--- config.mk ---
export PLATFORM = asap7
export DESIGN_NAME = zeroriscy_vector_store_unit
export DESIGN_NICKNAME = d
export VERILOG_FILES = /design/src/rtl/zeroriscy_vector_store_unit.sv
export SDC_FILE = /design/constraint.sdc
export NUM_CORES = 1
export LEC_CHECK = 0
export BUFFER_PORTS_ARGS = -buffer_cell BUFx2_ASAP7_75t_R
export CORE_MARGIN = 2.5
export CORE_UTILIZATION = 40
export CORNER = TC
export CTS_CLUSTER_SIZE = 25
export DETAILED_ROUTE_END_ITERATION = 6
export GPL_ROUTABILITY_DRIVEN = 0
export SYNTH_ARGS = -nofsm -noshare
export SYNTH_HDL_FRONTEND = slang
export SYNTH_SLANG_ARGS = --single-unit
--- constraint.sdc ---
# times in ps, capacitances in fF
create_clock -name clk -period 400 [get_ports clk]
set_input_delay 120 -clock clk [delete_from_list [all_inputs] [get_ports clk]]
set_output_delay 120 -clock clk [all_outputs]
set_load 3 [all_outputs]
--- src/rtl/zeroriscy_vector_store_unit.sv ---
// -----------------------------------------------------------------------------
// zeroriscy_vector_store_unit
//
// Stores one 4-lane x 32-bit vector register to data memory as four strided
// word stores, one outstanding memory transaction at a time.
//
// Sequence: IDLE -> READ (snapshot register file) -> { REQ -> WAIT } per lane
//           -> DONE (one-cycle done_o pulse) -> IDLE.
// A bus error reported with rvalid abandons the remaining lanes and sets the
// sticky err_o, which is cleared only when the next command is accepted.
//
// Ports
//   clk, rst        core clock, asynchronous active-high reset
//   start_i         single-cycle store command (sampled in IDLE only)
//   vreg_addr_i     source vector register index
//   base_addr_i     byte address of lane 0
//   stride_i        byte distance between consecutive lanes
//   busy_o          high in every state except IDLE
//   done_o          one-cycle completion pulse (success or error)
//   err_o           sticky bus-error flag
//   vrf_raddr_o     registered register-file read address
//   vrf_rdata_i     register-file read data, lane 0 in the low word
//   data_*          core data-memory request/grant/rvalid interface
// -----------------------------------------------------------------------------
module zeroriscy_vector_store_unit #(
  parameter int NUM_LANES = 4,
  parameter int DATA_W    = 32
) (
  input  logic                        clk,
  input  logic                        rst,
  input  logic                        start_i,
  input  logic [3:0]                  vreg_addr_i,
  input  logic [31:0]                 base_addr_i,
  input  logic [31:0]                 stride_i,
  output logic                        busy_o,
  output logic                        done_o,
  output logic                        err_o,
  output logic [3:0]                  vrf_raddr_o,
  input  logic [NUM_LANES*DATA_W-1:0] vrf_rdata_i,
  output logic                        data_req_o,
  input  logic                        data_gnt_i,
  input  logic                        data_rvalid_i,
  input  logic                        data_err_i,
  output logic [31:0]                 data_addr_o,
  output logic                        data_we_o,
  output logic [3:0]                  data_be_o,
  output logic [DATA_W-1:0]           data_wdata_o
);

  localparam int LANE_W = $clog2(NUM_LANES);
  localparam logic [LANE_W-1:0] LAST_LANE = LANE_W'(NUM_LANES - 1);

  localparam logic [2:0] S_IDLE = 3'd0;
  localparam logic [2:0] S_READ = 3'd1;
  localparam logic [2:0] S_REQ  = 3'd2;
  localparam logic [2:0] S_WAIT = 3'd3;
  localparam logic [2:0] S_DONE = 3'd4;

  logic [2:0]        state_q;
  logic [2:0]        state_d;
  logic [LANE_W-1:0] lane_q;
  logic              accept;
  logic              advance;
  logic              in_req;

  logic [31:0]                          acc_q;
  logic [31:0]                          stride_q;
  logic [NUM_LANES-1:0][DATA_W-1:0]     lane_buf_q;

  // Command decode: a start is only honoured in IDLE; a lane advances only on
  // an error-free response that is not the last lane.
  assign accept  = (state_q == S_IDLE) && start_i;
  assign advance = (state_q == S_WAIT) && data_rvalid_i && !data_err_i &&
                   (lane_q != LAST_LANE);

  always_comb begin
    state_d = state_q;
    case (state_q)
      S_IDLE: if (start_i) state_d = S_READ;
      S_READ: state_d = S_REQ;
      S_REQ:  if (data_gnt_i) state_d = S_WAIT;
      S_WAIT: begin
        if (data_rvalid_i) begin
          if (data_err_i || (lane_q == LAST_LANE)) state_d = S_DONE;
          else                                     state_d = S_REQ;
        end
      end
      S_DONE: state_d = S_IDLE;
      default: state_d = S_IDLE;
    endcase
  end

  // Control state: FSM, lane counter, sticky error, read address.
  always_ff @(posedge clk or posedge rst) begin
    if (rst) begin
      state_q     <= S_IDLE;
      lane_q      <= '0;
      err_o       <= 1'b0;
      vrf_raddr_o <= '0;
    end else begin
      state_q <= state_d;
      if (accept) begin
        lane_q      <= '0;
        err_o       <= 1'b0;
        vrf_raddr_o <= vreg_addr_i;
      end else if (advance) begin
        lane_q <= lane_q + 1'b1;
      end
      if ((state_q == S_WAIT) && data_rvalid_i && data_err_i) err_o <= 1'b1;
    end
  end

  // Datapath: address accumulator, stride and the lane snapshot taken in READ.
  // These are only observable through REQ-gated outputs, so they carry no reset.
  always_ff @(posedge clk) begin
    if (accept) begin
      acc_q    <= base_addr_i;
      stride_q <= stride_i;
    end else if (advance) begin
      acc_q <= acc_q + stride_q;
    end
    if (state_q == S_READ) lane_buf_q <= vrf_rdata_i;
  end

  // Memory request outputs are decoded from the state so that an asynchronous
  // reset removes the request in the same instant.
  assign in_req       = (state_q == S_REQ);
  assign data_req_o   = in_req;
  assign data_we_o    = in_req;
  assign data_be_o    = in_req ? 4'b1111 : 4'b0000;
  assign data_addr_o  = in_req ? acc_q : 32'h0;
  assign data_wdata_o = in_req ? lane_buf_q[lane_q] : '0;

  assign busy_o = (state_q != S_IDLE);
  assign done_o = (state_q == S_DONE);

endmodule

==> results.sh <==
export IMPL_die_h_um=26.06
export IMPL_netlist_area_um2=177.4
export IMPL_drt_total_wl_um=4943
export IMPL_p_sw_share_pct=38.24
export IMPL_slew_headroom_pct=37.34
export IMPL_max_freq_mhz=2232
export IMPL_rsz0062_at_grt="yes"
export IMPL_synth_main_ff_cell="DFFHQNx1"
export IMPL_slew_viol_final=0
export IMPL_cts_made_buffers=27
export IMPL_firstDrtPassIters=4
export IMPL_worst_slew_pin_slew_ps=200.5
export IMPL_holdBufCountCts=0
export IMPL_ios=279
export IMPL_route_m3_wl_um=2075
export IMPL_crit_start="lane_q[0]"
export IMPL_maxCapViolations=0
export IMPL_p_int_mw=3.158
export IMPL_arrival_ps=328
export IMPL_dp_hpwl_um=3715
export IMPL_drtAntennaViolNets=0
export IMPL_fin_cells=1901
export IMPL_yosysUniqueCellTypes=45
export IMPL_whs_ps=36.49
export IMPL_vias=13380
export IMPL_power_density_nw_per_um2=23320
export IMPL_startpoint_type="register"
export IMPL_clk_latency_ps=104
export IMPL_grt_max_degree=103
export IMPL_wl_m4_um=630
export IMPL_synth_seq_cells=202
export IMPL_cts_buffer_depth=3
export IMPL_grt_ovfl_total=0
export IMPL_fin_crit_sh_pct=112.0
export IMPL_ir_drop_mv=6.631
export IMPL_grt_m4_usage_pct=4.721
export IMPL_pre_cts_ws_ps=8.058
export IMPL_fp_dieW_um=26.06
export IMPL_crit_type="reg2out"
export IMPL_rows=77
export IMPL_grt_pass1_wl_um=7128
export IMPL_p_comb_share_pct=62.6
export IMPL_wl_per_cell_um=2.600
export IMPL_hold_viol=0
export IMPL_fillers=2324
export IMPL_start_util_pct=40.62
export IMPL_crit_end="data_wdata_o[20]"
export IMPL_post_route_cells_drive_above_1_share_pct=45.45
export IMPL_setup_slack_ps=-47.98
export IMPL_min_period_ps=448.0
export IMPL_fin_tns_setup_ps=-2679
export IMPL_endpoint_kind="output pin"
export IMPL_syn_inst=1441
export IMPL_dp_cells=1834
export IMPL_busiest_layer="M2"
export IMPL_rr_startpoint="state_q[1]"
export IMPL_hold_path_class="in2reg"
export IMPL_cts_sinks=202
export IMPL_power_frac_seq_pct=27.4
export IMPL_status="complete, but fails checks"
export IMPL_total_power_mw=5.114
export IMPL_drcViolationCount=0
export IMPL_clockPowerShare_pct=10.0
export IMPL_yosys_warnings=1
export IMPL_violations="negative setup slack"
export IMPL_grt_pass1_vias=12460
export IMPL_net_switching_power_mw=1.956
export IMPL_wl_m2_um=1826
export IMPL_synth_seq_area_share_pct=33.69
export IMPL_avgSynthCellArea_um2=0.1231
export IMPL_async_reset_ff_share_pct=4.950
export IMPL_finalSetupViolations=70
export IMPL_coreArea_um2=436.7
export IMPL_crit_fanout=11
export IMPL_reg2reg_to="acc_q[29]"
export IMPL_cp_required_ps=280
export IMPL_clk_pin_slew_worst_paths_ps=16
export IMPL_power_leakage_nw=198.2
export IMPL_h_tree_depth=1
export IMPL_die_area_um2=679.1
export IMPL_first_iter_violations=291
export IMPL_syn_to_final_growth_pct=23.60
export IMPL_r2r_slack_ps=18
export IMPL_drt_vias_per_instance=7.041
export IMPL_cts_tree="done"
export IMPL_diodes=0
export IMPL_clock_root_buffer="BUFx4"
export IMPL_r2r_cells=11
export IMPL_m2_usage_pct=17.49
export IMPL_fin_nets=1933
export IMPL_grt_use_total_pct=8.317
export IMPL_io_buffers=278
export IMPL_skew_ps=9.133
export IMPL_use_m3_pct=14.85
==> per-stage QoR <==
stage | area, um^2 | util (%)
2_1_floorplan | 177.8 | -
4_1_cts | 216.2 | 49.50
6_report | 219.3 | 50.21
3_5_place_dp | 200.4 | 45.88
3_3_place_gp | 200.4 | 45.88
5_1_grt | 219.3 | 50.21
==> placed cells by master (no fill, tap or decap), types with 17 or more instances in the layout <==
cell type / count
XOR2x2: 30
OR2x2: 32
NOR2x1: 165
AND3x1: 49
BUFx3: 65
OR3x1: 23
AND2x2: 42
XNOR2x2: 29
OAI21x1: 19
BUFx2: 220
BUFx8: 26
BUFx6f: 74
OA211x2: 84
AND2x4: 17
DFFHQNx1: 192
NAND2x1: 90
AO21x1: 196
MAJx2: 22
INVx1: 122
OA21x2: 59
==> registers in the layout, indices dropped and copies added, names as in the netlist <==
register	flops
acc_q	32
state_q	3
lane_q	2
lane_buf_q	128
stride_q	32
err_o	1
vrf_raddr_o	4
==> cells by family (layout without fill, tap and decap cells) <==
family          after synthesis  count (layout)  synth area share [%]
compound gates              428             428                 26.31
xor+xnor                     61              61                 5.531
fa+ha+maj                    23              23                 1.742
buf+inv                     244             541                 8.292
flops                       202             202                 33.69
other cells                   1              10               0.02465
simple gates                482             482                 24.41
==> final cells by class <==
type / count / area [um^2] / area share [%]
well taps: 154 / 4.491 / 2.048
flip-flops and latches: 202 / 59.78 / 27.26
tie cells: 10 / 0.4374 / 0.1995
clock buffers: 44 / 6.226 / 2.839
repair buffers: 369 / 37.12 / 16.93
multi-input cells: 994 / 105.4 / 48.07
clock inverters: 2 / 0.1895 / 0.08644
inverters: 126 / 5.628 / 2.567
==> worst min-delay path by stage <==
stage | from | end | slack [ps] | cells past startpoint
after floorplan | lane_buf_q[127] | lane_buf_q[127] | 70 | 2
after global placement | state_q[2] | state_q[0] | 68 | 2
after detailed placement | err_o | err_o | 68 | 2
after CTS | stride_i[11] | stride_q[11] | 30 | 2
after global routing | vrf_rdata_i[102] | lane_buf_q[102] | 27 | 2
final | vrf_rdata_i[102] | lane_buf_q[102] | 36 | 2
==> worst max-delay path, stage by stage (launching register included) <==
cell and delay, ps:
DFFASRHQNx1 62, BUFx6f 29, BUFx10 32, NAND2x1 10, OA211x2 36, OA21x2 29, BUFx6f 20
==> synth_stat cells, types with 9 or more instances <==
library cell	instances	area, um^2
INVx1	126	5.511
OR3x1	24	2.100
AOI211x1	9	1.575
OA211x2	84	9.798
AND4x1	11	1.123
AND3x1	50	4.374
DFFASRHQNx1	10	3.791
OAI21x1	19	2.216
OA22x2	11	1.604
XNOR2x2	29	4.651
MAJx2	22	2.887
AND2x2	59	5.161
AOI21x1	10	1.166
XOR2x2	30	4.811
OA21x2	59	6.022
NOR2x1	180	15.75
OR4x1	12	1.225
BUFx2	99	7.217
OR2x2	32	2.799
DFFHQNx1	192	55.99
NAND2x1	99	8.661
AO21x1	196	17.15
BUFx3	12	1.050
==> repair_timing <==
item                                    in CTS  in global routing
pin swaps                                    5                  7
endpoints found under the setup margin      71                 73
setup buffers                               11                  4
gates cloned                                 3                  5
resized for setup                          213                 34
==> power groups by stage <==
stage          Combinational (mW)  Sequential [mW]  Clock, mW
2_1_floorplan                2.40             1.37          0
3_3_place_gp                 2.77             1.41          0
3_5_place_dp                 2.78             1.42          0
4_1_cts                      3.12             1.40      0.522
5_1_grt                      3.35             1.42      0.544
6_report                     3.20             1.40      0.512
==> metal layers <==
metal	vias to the layer above	share of wire [%]
M1	5416	-
M2	7036	37
M6	0	0
M3	710	42
M5	0	8.3
M4	222	13
M7	-	0
Note: power is estimated with default switching activity, not from simulation.
